==> src/rtl/fixed_vec_recip_if.sv <==
`default_nettype none
// ============================================================================
// fixed_vec_recip_if : valid/ready input and result bus for fixed_vec_recip
// Rev 1.0
// ============================================================================
interface fixed_vec_recip_if #(
  parameter int LANES = 3,
  parameter int W     = 32
);
  logic               in_valid;
  logic               in_ready;
  logic [LANES*W-1:0] in_vec;
  logic               out_valid;
  logic               out_ready;
  logic [LANES*W-1:0] out_vec;
  logic [LANES-1:0]   out_zdiv;
  logic [LANES-1:0]   out_ovf;

  modport master (
    output in_valid, in_vec, out_ready,
    input  in_ready, out_valid, out_vec, out_zdiv, out_ovf
  );

  modport slave (
    input  in_valid, in_vec, out_ready,
    output in_ready, out_valid, out_vec, out_zdiv, out_ovf
  );
endinterface
`default_nettype wire

==> src/rtl/fixed_vec_recip.sv <==
`default_nettype none
// ============================================================================
// fixed_vec_recip : per-lane 1/v in signed fixed point, iterative restoring
//                   division. FIXED_RECIP_SATURATE_EN saturates bad lanes.
// Rev 1.0
// ============================================================================
module fixed_vec_recip #(
  parameter int LANES = 3,
  parameter int W     = 32,
  parameter int FRAC  = 16
) (
  input  wire logic        clk,
  input  wire logic        resetn,
  fixed_vec_recip_if.slave bus,
  output logic             busy
);

  localparam int DW = 2 * FRAC + 1;
  localparam int CW = $clog2(DW);
  localparam int XW = 2 * W;

  localparam logic [XW-1:0] C_POS_LIM = {{(XW-W+1){1'b0}}, {(W-1){1'b1}}};
  localparam logic [XW-1:0] C_NEG_LIM = {{(XW-W){1'b0}}, 1'b1, {(W-1){1'b0}}};
  localparam logic [W-1:0]  C_SAT_POS = {1'b0, {(W-1){1'b1}}};
  localparam logic [W-1:0]  C_SAT_NEG = {1'b1, {(W-1){1'b0}}};

  typedef enum logic [2:0] {
    S_IDLE = 3'd0,
    S_PREP = 3'd1,
    S_ITER = 3'd2,
    S_FIX  = 3'd3,
    S_DONE = 3'd4
  } state_t;

  state_t        r_state;
  state_t        w_state_nxt;
  logic [CW-1:0] r_cnt;
  logic          w_accept;
  logic          w_dbit;

  assign bus.in_ready  = (r_state == S_IDLE) && resetn;
  assign bus.out_valid = (r_state == S_DONE);
  assign busy          = (r_state != S_IDLE);
  assign w_accept      = bus.in_valid && bus.in_ready;
  // Dividend is 2^(2*FRAC): only its top bit (first step) is set.
  assign w_dbit        = (r_cnt == CW'(DW - 1));

  always_ff @(posedge clk or negedge resetn) begin
    if (!resetn) begin
      r_state <= S_IDLE;
    end else begin
      r_state <= w_state_nxt;
    end
  end

  always_comb begin
    w_state_nxt = r_state;
    unique case (r_state)
      S_IDLE:  if (w_accept) w_state_nxt = S_PREP;
      S_PREP:  w_state_nxt = S_ITER;
      S_ITER:  if (r_cnt == '0) w_state_nxt = S_FIX;
      S_FIX:   w_state_nxt = S_DONE;
      S_DONE:  if (bus.out_ready) w_state_nxt = S_IDLE;
      default: w_state_nxt = S_IDLE;
    endcase
  end

  always_ff @(posedge clk or negedge resetn) begin
    if (!resetn) begin
      r_cnt <= '0;
    end else if (r_state == S_PREP) begin
      r_cnt <= CW'(DW - 1);
    end else if (r_state == S_ITER) begin
      r_cnt <= r_cnt - CW'(1);
    end
  end

  for (genvar gi = 0; gi < LANES; gi++) begin : g_lane
    logic [W-1:0]  r_vin;
    logic [W-1:0]  r_abs;
    logic [W-2:0]  r_rem;
    logic [DW-1:0] r_q;
    logic          r_neg;
    logic          r_zero;
    logic [W-1:0]  r_ov;
    logic          r_zf;
    logic          r_of;

    logic [W-1:0]  w_shift;
    logic          w_ge;
    logic [W-2:0]  w_rem_nxt;
    logic [XW-1:0] w_qx;
    logic [W-1:0]  w_mag;
    logic          w_ovf;
    logic [W-1:0]  w_res;
    logic [W-1:0]  w_bad;
    logic [W-1:0]  w_out;

    // Remainder stays below |v| <= 2^(W-1), so W-1 bits hold it.
    always_comb begin
      w_shift   = {r_rem, w_dbit};
      w_ge      = (w_shift >= r_abs);
      w_rem_nxt = (W-1)'(w_ge ? (w_shift - r_abs) : w_shift);
      w_qx      = XW'(r_q);
      w_mag     = w_qx[W-1:0];
      w_ovf     = !r_zero && (r_neg ? (w_qx > C_NEG_LIM) : (w_qx > C_POS_LIM));
      w_res     = r_neg ? (~w_mag + W'(1)) : w_mag;
`ifdef FIXED_RECIP_SATURATE_EN
      w_bad     = r_neg ? C_SAT_NEG : C_SAT_POS;
`else
      w_bad     = '0;
`endif
      w_out     = (r_zero || w_ovf) ? w_bad : w_res;
    end

    always_ff @(posedge clk or negedge resetn) begin
      if (!resetn) begin
        r_vin  <= '0;
        r_abs  <= '0;
        r_rem  <= '0;
        r_q    <= '0;
        r_neg  <= 1'b0;
        r_zero <= 1'b0;
        r_ov   <= '0;
        r_zf   <= 1'b0;
        r_of   <= 1'b0;
      end else if (r_state == S_IDLE) begin
        if (w_accept) r_vin <= bus.in_vec[gi*W +: W];
      end else if (r_state == S_PREP) begin
        r_neg  <= r_vin[W-1];
        r_zero <= (r_vin == '0);
        r_abs  <= r_vin[W-1] ? (~r_vin + W'(1)) : r_vin;
        r_rem  <= '0;
        r_q    <= '0;
      end else if (r_state == S_ITER) begin
        r_rem  <= w_rem_nxt;
        r_q    <= {r_q[DW-2:0], w_ge};
      end else if (r_state == S_FIX) begin
        r_ov   <= w_out;
        r_zf   <= r_zero;
        r_of   <= w_ovf;
      end
    end

    assign bus.out_vec[gi*W +: W] = r_ov;
    assign bus.out_zdiv[gi]       = r_zf;
    assign bus.out_ovf[gi]        = r_of;
  end

  // C_SAT_* are only referenced in the saturating build.
`ifndef FIXED_RECIP_SATURATE_EN
  logic w_sat_unused;
  assign w_sat_unused = ^{C_SAT_POS, C_SAT_NEG};
`endif

endmodule
`default_nettype wire
==> src/flat_wrapper.sv <==
// flat-port wrapper written by rule: the top's interface ports become plain ports
module fixed_vec_recip_flat 
#(
  parameter int LANES = 3,
  parameter int W     = 32,
  parameter int FRAC  = 16
)
  (clk, resetn, busy, bus_in_valid, bus_in_vec, bus_out_ready, bus_in_ready, bus_out_valid, bus_out_vec, bus_out_zdiv, bus_out_ovf);
  fixed_vec_recip_if #(.LANES(LANES), .W(W)) bus_i ();
  input  wire logic clk;
  input  wire logic resetn;
  output logic busy;
  input wire logic [$bits(bus_i.in_valid)-1:0] bus_in_valid;
  input wire logic [$bits(bus_i.in_vec)-1:0] bus_in_vec;
  input wire logic [$bits(bus_i.out_ready)-1:0] bus_out_ready;
  output wire logic [$bits(bus_i.in_ready)-1:0] bus_in_ready;
  output wire logic [$bits(bus_i.out_valid)-1:0] bus_out_valid;
  output wire logic [$bits(bus_i.out_vec)-1:0] bus_out_vec;
  output wire logic [$bits(bus_i.out_zdiv)-1:0] bus_out_zdiv;
  output wire logic [$bits(bus_i.out_ovf)-1:0] bus_out_ovf;
  assign bus_i.in_valid = bus_in_valid;
  assign bus_i.in_vec = bus_in_vec;
  assign bus_i.out_ready = bus_out_ready;
  assign bus_in_ready = bus_i.in_ready;
  assign bus_out_valid = bus_i.out_valid;
  assign bus_out_vec = bus_i.out_vec;
  assign bus_out_zdiv = bus_i.out_zdiv;
  assign bus_out_ovf = bus_i.out_ovf;
  fixed_vec_recip #(.LANES(LANES), .W(W), .FRAC(FRAC)) u_core (.clk(clk), .resetn(resetn), .bus(bus_i), .busy(busy));
endmodule
==> config.mk <==
export PLATFORM = ihp-sg13g2
export DESIGN_NAME = fixed_vec_recip_flat
export DESIGN_NICKNAME = d
export VERILOG_FILES = /design/src/rtl/fixed_vec_recip_if.sv /design/src/rtl/fixed_vec_recip.sv /design/src/flat_wrapper.sv
export SDC_FILE = /design/constraint.sdc
export NUM_CORES = 1
export LEC_CHECK = 0
export BUFFER_PORTS_ARGS = -buffer_cell sg13g2_buf_4
export CAP_MARGIN = 10
export CELL_PAD_IN_SITES_DETAIL_PLACEMENT = 1
export CELL_PAD_IN_SITES_GLOBAL_PLACEMENT = 1
export CORE_MARGIN = 20
export CORE_UTILIZATION = 37
export CTS_BUF_LIST = sg13g2_buf_8 sg13g2_buf_16
export CTS_CLUSTER_SIZE = 4
export DETAILED_ROUTE_END_ITERATION = 7
export PLACE_DENSITY_LB_ADDON = 0.1
export SLEW_MARGIN = 30
export SYNTH_ARGS = -nofsm -noshare
export SYNTH_HDL_FRONTEND = slang
export SYNTH_SLANG_ARGS = --single-unit
==> constraint.sdc <==
create_clock -name clk -period 3.1 [get_ports clk]
set_input_delay 0.62 -clock clk [delete_from_list [all_inputs] [get_ports clk]]
set_output_delay 0.62 -clock clk [all_outputs]
set_load 0.005 [all_outputs]
==> impl_metrics.env, run 1 <==
export IMPL_yosysWarnings=1
export IMPL_violations="max-fanout violations"
export IMPL_critPathKind="flip-flop to flip-flop"
export IMPL_status="complete, but fails checks"
export IMPL_reg2regPathDepth=15
export IMPL_slowest_stage="or4_1"
export IMPL_rows=99
export IMPL_peakVddDrop_v=0.00971
export IMPL_yosysTopAreaCell="dfrbpq_1"
export IMPL_gp_congestion=0.504
export IMPL_wl_um=107000
export IMPL_path_delay_family="simple AND/OR/NAND/NOR gates"
export IMPL_dr_wl_metal4_um=574
export IMPL_r2r_start="u_core.g_lane[1].r_q[0]"
export IMPL_grt_ovfl_total=0
export IMPL_fin_skew_ns=0.0110
export IMPL_dp_cells=3449
export IMPL_switching_share_pct=30.2
export IMPL_setup_violations=0
export IMPL_ys_flop_type="dfrbpq_1"
export IMPL_p_comb_share_pct=32.8
export IMPL_area_growth_pct=18.1
export IMPL_portBuffers=204
export IMPL_insertion_delay_ns=0.40
export IMPL_start_util_pct=37.3
export IMPL_p_int_w=0.0260
export IMPL_hold_path_class="flip-flop to flip-flop"
export IMPL_grt_pass1_wl_um=169000
export IMPL_dp_slack_ns=0.139
export IMPL_cp_arrival_ns=3.10
export IMPL_slew_headroom_pct=77.3
export IMPL_drv_cap=0
export IMPL_die_area_um2=174000
export IMPL_post_route_util_pct=44.1
export IMPL_power_frac_seq_pct=37.3
export IMPL_grt_pass1_vias=24610
export IMPL_hold_path_endpoint="u_core.g_lane[2].r_ov[23]"
export IMPL_ctsHoldBuffers=0
export IMPL_via_per_inst=6.20
export IMPL_metal2_length_um=56300
export IMPL_end_kind="flip-flop"
export IMPL_track_usage_pct=8.01
export IMPL_fp_dieW_um=417
export IMPL_rrSetupSlack_ns=0.25
export IMPL_clock_tree_root_cell="buf_16"
export IMPL_path_buf_inv=2
export IMPL_reg2reg_to="u_core.g_lane[1].r_ov[29]"
export IMPL_synth_top_area_share_pct=46.6
export IMPL_pwr_share_clk_pct=30.0
export IMPL_diodes=0
export IMPL_grt_max_degree=17
export IMPL_timing_hold_violations_final=0
export IMPL_layout_drive_gt1_share_pct=11.5
export IMPL_coreArea_um2=141000
export IMPL_cts_num_sinks=501
export IMPL_synthesis_area_um2=52600
export IMPL_netlist_instances=3415
export IMPL_fin_ws_ns=0.252
export IMPL_cts_max_level=5
export IMPL_cts_max_path_buffers=4
export IMPL_holdWs_ns=0.279
export IMPL_instances_no_fill=3639
export IMPL_vias=22567
export IMPL_cts_buffers=175
export IMPL_ys_seq_area_share_pct=46.6
export IMPL_powerDensity_nw_per_um2=600
export IMPL_crit_chain="or4_1 -> nor4_2 -> nand4_1 -> buf_2 -> nor4_2 -> nand4_1 -> or4_1 -> nand2b_2 -> nor3_2 -> nand3_1 -> nor3_2 -> a21o_2 -> nand2_2 -> buf_1 -> o21ai_1"
export IMPL_required_ns=3.35
export IMPL_power_switching_w=0.0113
export IMPL_hp_start="u_core.g_lane[2].r_ov[23]"
export IMPL_nNetsFinal=3737
export IMPL_antenna_found_initial=0
export IMPL_initialDrtViolationCount=846
export IMPL_drc=0
export IMPL_syn_nets=3515
export IMPL_avgSynthCellArea_um2=15.4
export IMPL_yosysUniqueCellTypes=35
export IMPL_fmax_mhz=351
export IMPL_post_route_period_util_pct=91.9
export IMPL_first_pass_iters=4
export IMPL_drv_fanout=1
export IMPL_start_kind="flip-flop"
export IMPL_cp_max_fo=8
export IMPL_p_leak_nw=5110
export IMPL_fin_tns_setup_ns=0
export IMPL_final_cell_mix="dfrbpq_1 (501), nand2_1 (455), o21ai_1 (422)"
export IMPL_clk_pin_slew_worst_paths_ns=0.02
export IMPL_nWellTaps=0
export IMPL_synthTopCellsByArea="dfrbpq_1 (47%), o21ai_1 (7.3%), nand2_1 (6.3%)"
export IMPL_die_y_um=417
export IMPL_cts_tree="done"
export IMPL_ioPinCount=205
export IMPL_crit_path_max_incr_delay_ns=0.26
export IMPL_slew_violations=0
export IMPL_worstMarginPinSlew_ns=0.569
export IMPL_detail_route_wl_per_cell_um=29.5
export IMPL_layout_commonest_cell="dfrbpq_1"
export IMPL_timing_final_crit_period_ns=2.85
export IMPL_ant_nets=0
export IMPL_min_delay_path_depth=2
export IMPL_wl_metal3_um=50300
export IMPL_synth_seq_cells=501
export IMPL_dp_hpwl_um=83000
==> kinds of logic after synthesis <==
kind of cell / count (synthesis) / synth area share [%]
DFF: 501 / 46.6
buffers and inverters: 681 / 9.34
muxes: 104 / 3.59
and+or+nand+nor: 1100 / 18.0
AOI/OAI and AO/OA: 666 / 12.4
xor gates and xnor gates: 363 / 10.0
==> metal layers <==
layer | track usage, % | vias up | share of wire, %
Metal2 | 18.7 | 10471 | 52
Metal1 | - | 11976 | -
Metal4 | 0 | 0 | 0.54
Metal3 | 13.8 | 120 | 47
Metal5 | 0 | - | 0
==> worst min-delay path, stage by stage (launching register included) <==
cell and delay, ns:
dfrbpq_1 0.17, nand2_1 0.04, o21ai_1 0.04
==> flip-flops by register name, indices dropped and copies added, names as in the netlist, 6 cells and up <==
signal,flops
u_core.g_lane.r_ov,96
u_core.r_cnt,6
u_core.g_lane.r_vin,96
u_core.g_lane.r_rem,93
u_core.g_lane.r_q,99
u_core.g_lane.r_abs,96
==> power groups by stage <==
stage,registers [W],logic (W),clock network (W)
2_1_floorplan,0.0127,0.0105,0
3_3_place_gp,0.0139,0.0119,0
3_5_place_dp,0.0140,0.0122,0
4_1_cts,0.0140,0.0123,0.0113
5_1_grt,0.0142,0.0138,0.0116
6_report,0.0139,0.0122,0.0112
==> metrics by stage <==
step	area, µm²	total power [W]
floorplan	52600	0.0232
global placement	54000	0.0258
detailed placement	54000	0.0262
CTS	62000	0.0375
global route	62100	0.0396
finish	62100	0.0372
==> cell type report <==
type                    count  area [µm²]
fillers                  9340       78900
flip-flops and latches    501       24500
multi-input cells        2233       23200
clock buffers             177        8030
repair buffers            498        5120
inverters                 228        1240
clock inverters             2        12.7
==> worst max-delay path by stage <==
stage,from,end,slack (ns),depth (start not counted)
after floorplan,u_core.g_lane[2].r_q[3],u_core.g_lane[2].r_ov[21],0.58,18
after global placement,u_core.g_lane[1].r_q[0],u_core.g_lane[1].r_ov[1],0.27,14
after detailed placement,u_core.g_lane[1].r_q[0],u_core.g_lane[1].r_ov[29],0.14,14
after CTS,u_core.g_lane[1].r_q[0],u_core.g_lane[1].r_ov[29],0.09,14
after global routing,u_core.g_lane[1].r_q[0],u_core.g_lane[1].r_ov[29],-0.02,15
final,u_core.g_lane[1].r_q[0],u_core.g_lane[1].r_ov[29],0.25,15
==> Yosys cell counts, types with 28 or more instances <==
master,instances
nor2b_1,78
or2_1,34
a21oi_1,71
nor3_1,51
nand4_1,34
nand2b_1,94
nand3_1,79
nor2_1,133
inv_1,228
xnor2_1,201
and2_1,31
buf_1,409
mux2_1,104
xor2_1,162
a221oi_1,28
nand2_1,456
a22oi_1,114
o21ai_1,422
a21o_1,30
dfrbpq_1,501
==> repair_timing <==
| action | 4_1_cts | 5_1_grt |
|---|---|---|
| setup buffers | 0 | 11 |
| gates resized for setup | 0 | 4 |
| setup endpoints to repair | 0 | 89 |
Power figures use the tool's default switching activity.
==> run 2, diff against run 1 <==
--- a/config.mk
+++ b/config.mk
@@ -5,7 +5,6 @@
 export SDC_FILE = /design/constraint.sdc
 export NUM_CORES = 1
 export LEC_CHECK = 0
-export BUFFER_PORTS_ARGS = -buffer_cell sg13g2_buf_4
 export CAP_MARGIN = 10
 export CELL_PAD_IN_SITES_DETAIL_PLACEMENT = 1
 export CELL_PAD_IN_SITES_GLOBAL_PLACEMENT = 1
@@ -14,6 +13,7 @@
 export CTS_BUF_LIST = sg13g2_buf_8 sg13g2_buf_16
 export CTS_CLUSTER_SIZE = 4
 export DETAILED_ROUTE_END_ITERATION = 7
+export DONT_BUFFER_PORTS = 1
 export PLACE_DENSITY_LB_ADDON = 0.1
 export SLEW_MARGIN = 30
 export SYNTH_ARGS = -nofsm -noshare
==> run 2 against run 1 <==
Compared with the run above: the flow still finishes with violations (max-fanout violations); non-clock buffer count decreased by 219; sequential power about the same; maximum frequency about the same.
==> impl_metrics.env, run 2 (synthesis gave the netlist of run 1 again) <==
export IMPL_area_growth_pct=12.3
export IMPL_cts_max_level=5
export IMPL_dp_hpwl_um=75700
export IMPL_drv_cap=0
export IMPL_cts_buffers=175
export IMPL_antenna_found_initial=3
export IMPL_ctsHoldBuffers=0
export IMPL_hold_path_endpoint="u_core.g_lane[2].r_rem[20]"
export IMPL_grt_ovfl_total=0
export IMPL_first_pass_iters=4
export IMPL_rsz0062_at_grt="no"
export IMPL_layout_commonest_cell="dfrbpq_1"
export IMPL_power_frac_seq_pct=38.0
export IMPL_via_per_inst=6.31
export IMPL_fp_dieW_um=417
export IMPL_timing_hold_violations_final=0
export IMPL_hold_path_class="flip-flop to flip-flop"
export IMPL_track_usage_pct=7.62
export IMPL_die_y_um=417
export IMPL_fmax_mhz=351
export IMPL_post_route_util_pct=41.9
export IMPL_grt_max_degree=372
export IMPL_dp_slack_ns=0.0844
export IMPL_rows=99
export IMPL_clk_pin_slew_worst_paths_ns=0.02
export IMPL_p_int_w=0.0256
export IMPL_rrSetupSlack_ns=0.25
export IMPL_hp_start="u_core.g_lane[2].r_rem[20]"
export IMPL_ioPinCount=205
export IMPL_detail_route_wl_per_cell_um=30.8
export IMPL_clock_tree_root_cell="buf_16"
export IMPL_diodes=0
export IMPL_power_w=0.0367
export IMPL_fin_ws_ns=0.252
export IMPL_insertion_delay_ns=0.40
export IMPL_status="complete, but fails checks"
export IMPL_cts_num_sinks=501
export IMPL_wl_metal3_um=50300
export IMPL_pwr_share_clk_pct=30.4
export IMPL_cts_tree="done"
export IMPL_final_cell_mix="dfrbpq_1 (501), nand2_1 (455), o21ai_1 (422)"
export IMPL_r2r_start="u_core.g_lane[2].r_q[2]"
export IMPL_post_route_period_util_pct=91.9
export IMPL_timing_final_crit_period_ns=2.85
export IMPL_initialDrtViolationCount=712
export IMPL_wl_um=105000
export IMPL_violations="max-fanout violations"
export IMPL_ant_nets=0
export IMPL_slew_violations=0
export IMPL_required_ns=3.36
export IMPL_dr_wl_metal4_um=398
export IMPL_start_util_pct=37.3
export IMPL_power_switching_w=0.0111
export IMPL_peakVddDrop_v=0.0109
export IMPL_fin_skew_ns=0.00757
export IMPL_finalInstanceArea_um2=59100
export IMPL_cp_max_fo=8
export IMPL_cp_arrival_ns=3.11
export IMPL_switching_share_pct=30.3
export IMPL_nNetsFinal=3518
export IMPL_setup_violations=0
export IMPL_die_area_um2=174000
export IMPL_top_register="u_core.g_lane.r_q"
export IMPL_drc=0
export IMPL_drv_fanout=1
export IMPL_reg2regPathDepth=13
export IMPL_start_kind="flip-flop"
export IMPL_fin_tns_setup_ns=0
export IMPL_reg2reg_to="u_core.g_lane[2].r_ov[7]"
export IMPL_dpl_cell_area_um2=50500
export IMPL_layout_drive_gt1_share_pct=6.37
export IMPL_vias=21574
export IMPL_gp_congestion=0.502
export IMPL_p_leak_nw=5260
export IMPL_nWellTaps=0
export IMPL_critPathKind="flip-flop to flip-flop"
export IMPL_grt_pass1_wl_um=161000
export IMPL_p_comb_share_pct=31.6
export IMPL_worstMarginPinSlew_ns=0.478
export IMPL_min_delay_path_depth=2
export IMPL_metal2_length_um=54500
export IMPL_slew_headroom_pct=80.9
export IMPL_end_kind="flip-flop"
export IMPL_largest_register_ffs=99
export IMPL_powerDensity_nw_per_um2=621
export IMPL_portBuffers=0
export IMPL_coreArea_um2=141000
export IMPL_cts_max_path_buffers=4
export IMPL_nFillCells=9383
export IMPL_grt_pass1_vias=23447
[run 2: cell count changes in the layout (fill, tap and decap cells not counted)]
| cell | before | now |
|---|---|---|
| buf_1 | 281 | 262 |
| buf_4 | 204 | 2 |
| buf_8 | 0 | 2 |
| nor4_1 | 23 | 24 |
| nor4_2 | 14 | 13 |
[run 2: layout make-up]
type | instances | area (µm²) | share of cell area (%)
multi-input cells | 2233 | 23200 | 39.2
repair buffers | 279 | 2100 | 3.55
clock buffers | 177 | 8030 | 13.6
flip-flops and latches | 501 | 24500 | 41.5
clock inverters | 2 | 12.7 | 0.0215
inverters | 228 | 1240 | 2.10
[run 2: power by group through the flow]
| stage | clock network (W) | registers, W | logic, W |
|---|---|---|---|
| final | 0.0112 | 0.0140 | 0.0116 |
| after global routing | 0.0116 | 0.0143 | 0.0131 |
| after CTS | 0.0113 | 0.0141 | 0.0116 |
| after detailed placement | 0 | 0.0141 | 0.0116 |
| after global placement | 0 | 0.0140 | 0.0112 |
| after floorplan | 0 | 0.0127 | 0.0105 |
[run 2: worst max-delay path by stage]
| stage | to | cells past startpoint | from |
|---|---|---|---|
| 2_1_floorplan | u_core.g_lane[2].r_ov[21] | 18 | u_core.g_lane[2].r_q[3] |
| 3_3_place_gp | u_core.g_lane[1].r_ov[7] | 14 | u_core.g_lane[1].r_q[0] |
| 3_5_place_dp | u_core.g_lane[1].r_ov[7] | 14 | u_core.g_lane[1].r_q[0] |
| 4_1_cts | u_core.g_lane[1].r_ov[2] | 14 | u_core.g_lane[1].r_q[0] |
| 5_1_grt | u_core.g_lane[2].r_ov[7] | 13 | u_core.g_lane[2].r_q[2] |
| 6_report | u_core.g_lane[2].r_ov[7] | 13 | u_core.g_lane[2].r_q[2] |
[run 2: worst max-delay path, cell delays in order (launching register included)]
cell	delay, ns
dfrbpq_1	0.22
nor4_2	0.20
nand4_1	0.22
nor4_2	0.17
and4_1	0.24
nand4_1	0.20
or4_1	0.26
or3_1	0.23
nor4_2	0.19
nand3b_1	0.11
and2_1	0.10
or4_1	0.27
buf_1	0.18
o21ai_1	0.12
[run 2: routing by layer]
layer | track usage, % | vias to the layer above | share of wire (%)
Metal5 | 0 | - | 0.034
Metal4 | 0 | 6 | 0.38
Metal3 | 13.2 | 100 | 48
Metal2 | 17.6 | 9921 | 52
Metal1 | - | 11547 | -
[run 2: repair_timing]
item / in CTS / in global routing
endpoints found under the setup margin: 0 / 32
endpoints found under the hold margin: 0 / 0
resized for setup: 0 / 2
setup buffers: 0 / 5
[run 2: stage by stage]
stage,hold slack [ns],cells
floorplan,0.263,3415
global placement,0.276,3168
detailed placement,0.289,3169
CTS,0.251,3348
global route,0.253,3420
finish,0.293,3420
==> run 3, diff against run 2 <==
--- a/config.mk
+++ b/config.mk
@@ -8,14 +8,15 @@
 export CAP_MARGIN = 10
 export CELL_PAD_IN_SITES_DETAIL_PLACEMENT = 1
 export CELL_PAD_IN_SITES_GLOBAL_PLACEMENT = 1
+export CORE_ASPECT_RATIO = 1.5
 export CORE_MARGIN = 20
-export CORE_UTILIZATION = 37
+export CORE_UTILIZATION = 30
 export CTS_BUF_LIST = sg13g2_buf_8 sg13g2_buf_16
 export CTS_CLUSTER_SIZE = 4
 export DETAILED_ROUTE_END_ITERATION = 7
 export DONT_BUFFER_PORTS = 1
 export PLACE_DENSITY_LB_ADDON = 0.1
-export SLEW_MARGIN = 30
+export SLEW_MARGIN = 20
 export SYNTH_ARGS = -nofsm -noshare
 export SYNTH_HDL_FRONTEND = slang
 export SYNTH_SLANG_ARGS = --single-unit
==> run 3 against run 2 <==
Compared with the run above: the flow still finishes with violations (max-fanout violations); final area up 0.35%; clock power about the same; via count up 0.71%; global-route usage down 0.74 points; largest cell class unchanged; highest routed layer is now Metal4.
==> impl_metrics.env, run 3 (synthesis gave the netlist of run 1 again) <==
export IMPL_cts_max_level=5
export IMPL_drv_cap=0
export IMPL_dpl_cell_area_um2=51100
export IMPL_final_cell_mix="dfrbpq_1 (501), nand2_1 (455), o21ai_1 (422)"
export IMPL_largest_register_ffs=99
export IMPL_drv_fanout=1
export IMPL_start_util_pct=30.4
export IMPL_instances_no_fill=3447
export IMPL_hold_path_class="flip-flop to flip-flop"
export IMPL_cts_buffers=175
export IMPL_grt_ovfl_total=0
export IMPL_first_pass_iters=4
export IMPL_grt_pass1_vias=23725
export IMPL_ctsHoldBuffers=0
export IMPL_die_area_um2=211000
export IMPL_grt_max_degree=65
export IMPL_nFillCells=11986
export IMPL_cts_num_sinks=501
export IMPL_cp_max_fo=8
export IMPL_ioPinCount=205
export IMPL_layout_commonest_cell="dfrbpq_1"
export IMPL_cts_max_path_buffers=4
export IMPL_rrSetupSlack_ns=0.12
export IMPL_fin_tns_setup_ns=0
export IMPL_end_kind="flip-flop"
export IMPL_fmax_mhz=336
export IMPL_fp_dieW_um=382
export IMPL_cts_tree="done"
export IMPL_status="complete, but fails checks"
export IMPL_vias=21728
export IMPL_nWellTaps=0
export IMPL_coreArea_um2=173000
export IMPL_top_register="u_core.g_lane.r_q"
export IMPL_die_y_um=553
export IMPL_via_per_inst=6.30
export IMPL_r2r_start="u_core.g_lane[2].r_q[1]"
export IMPL_p_leak_nw=7250
export IMPL_layout_drive_gt1_share_pct=6.56
export IMPL_drc=0
export IMPL_fin_skew_ns=0.0139
export IMPL_rows=134
export IMPL_worstMarginPinSlew_ns=0.558
export IMPL_reg2reg_to="u_core.g_lane[2].r_ov[5]"
export IMPL_required_ns=3.37
export IMPL_gp_congestion=0.519
export IMPL_regArea_um2=24500
export IMPL_clock_tree_root_cell="buf_16"
export IMPL_slew_violations=0
export IMPL_post_route_util_pct=34.3
export IMPL_wl_metal3_um=49900
export IMPL_metal2_length_um=60900
export IMPL_dr_wl_metal4_um=675
export IMPL_setup_violations=0
export IMPL_multiInputGateArea_um2=23200
export IMPL_area_growth_pct=12.7
export IMPL_violations="max-fanout violations"
export IMPL_timing_final_crit_period_ns=2.98
export IMPL_powerDensity_nw_per_um2=624
export IMPL_post_route_period_util_pct=96.1
export IMPL_finalInstanceArea_um2=59300
export IMPL_insertion_delay_ns=0.41
export IMPL_track_usage_pct=6.89
export IMPL_dp_cells=3256
export IMPL_crit_path_start="u_core.g_lane[2].r_q[1]"
export IMPL_critPathKind="flip-flop to flip-flop"
export IMPL_diodes=0
export IMPL_crit_path_end="u_core.g_lane[2].r_ov[5]"
export IMPL_timing_hold_violations_final=0
export IMPL_nNetsFinal=3545
export IMPL_dp_hpwl_um=86100
export IMPL_initialDrtViolationCount=713
export IMPL_wl_um=112000
export IMPL_portBuffers=0
export IMPL_start_kind="flip-flop"
export IMPL_cp_arrival_ns=3.25
export IMPL_detail_route_wl_per_cell_um=32.3
export IMPL_reg2regPathDepth=15
export IMPL_slew_headroom_pct=77.7
export IMPL_ant_nets=0
export IMPL_grt_pass1_wl_um=172000
export IMPL_clk_pin_slew_worst_paths_ns=0.02
export IMPL_antenna_found_initial=0
export IMPL_peakVddDrop_v=0.0107
-- run 3: layout make-up --
cell class                      count  area share (%)
Inverter                          228            2.09
Clock buffer                      177            13.5
Clock inverter                      2          0.0214
Sequential cell                   501            41.4
Timing Repair Buffer              306            3.88
Multi-Input combinational cell   2233            39.1
-- run 3: how the worst min path moves through the flow --
stage / startpoint / to / slack, ns / depth (start not counted)
2_1_floorplan: u_core.g_lane[0].r_abs[27] / u_core.g_lane[0].r_abs[27] / 0.26 / 2
5_1_grt: bus_in_vec[73] / u_core.g_lane[2].r_vin[9] / 0.21 / 1
4_1_cts: bus_out_ready / u_core.r_state[2] / 0.23 / 1
6_report: u_core.g_lane[2].r_rem[20] / u_core.g_lane[2].r_rem[20] / 0.28 / 2
3_5_place_dp: u_core.g_lane[2].r_rem[20] / u_core.g_lane[2].r_rem[20] / 0.28 / 2
3_3_place_gp: u_core.g_lane[2].r_rem[20] / u_core.g_lane[2].r_rem[20] / 0.28 / 2
-- run 3: timing repair --
item                                    4_1_cts  5_1_grt
gates resized for setup                       0        4
setup buffers                                 0       12
endpoints found under the setup margin        0       69
-- run 3: critical path, stage by stage, from the launching register on --
cell,delay (ns)
dfrbpq_1,0.23
nor4_2,0.24
nand4_1,0.17
buf_2,0.13
nor4_2,0.15
and4_2,0.27
nand4_1,0.18
or4_1,0.24
or3_2,0.22
nor4_2,0.19
nand3b_1,0.12
and2_1,0.10
or4_1,0.23
buf_4,0.10
buf_1,0.14
o21ai_1,0.13
-- run 3: layer usage --
metal	GRT usage, %	part of all wire [%]	up-vias
Metal3	11.2	45	108
Metal1	-	-	11639
Metal4	0	0.61	0
Metal2	16.9	55	9981
Metal5	0	0	-
-- run 3: metrics by stage --
stage | worst slack, ns | hold WS, ns | power, W
floorplan | 0.581 | 0.263 | 0.0232
global placement | 0.168 | 0.281 | 0.0257
detailed placement | 0.0670 | 0.285 | 0.0260
CTS | 0.0211 | 0.225 | 0.0374
global route | -0.0650 | 0.214 | 0.0395
finish | 0.120 | 0.284 | 0.0370
-- run 3: power by group --
part	internal (W)	switching (W)
Clock	0.00828	0.00292
Combinational	0.00519	0.00664
Sequential	0.0122	0.00179
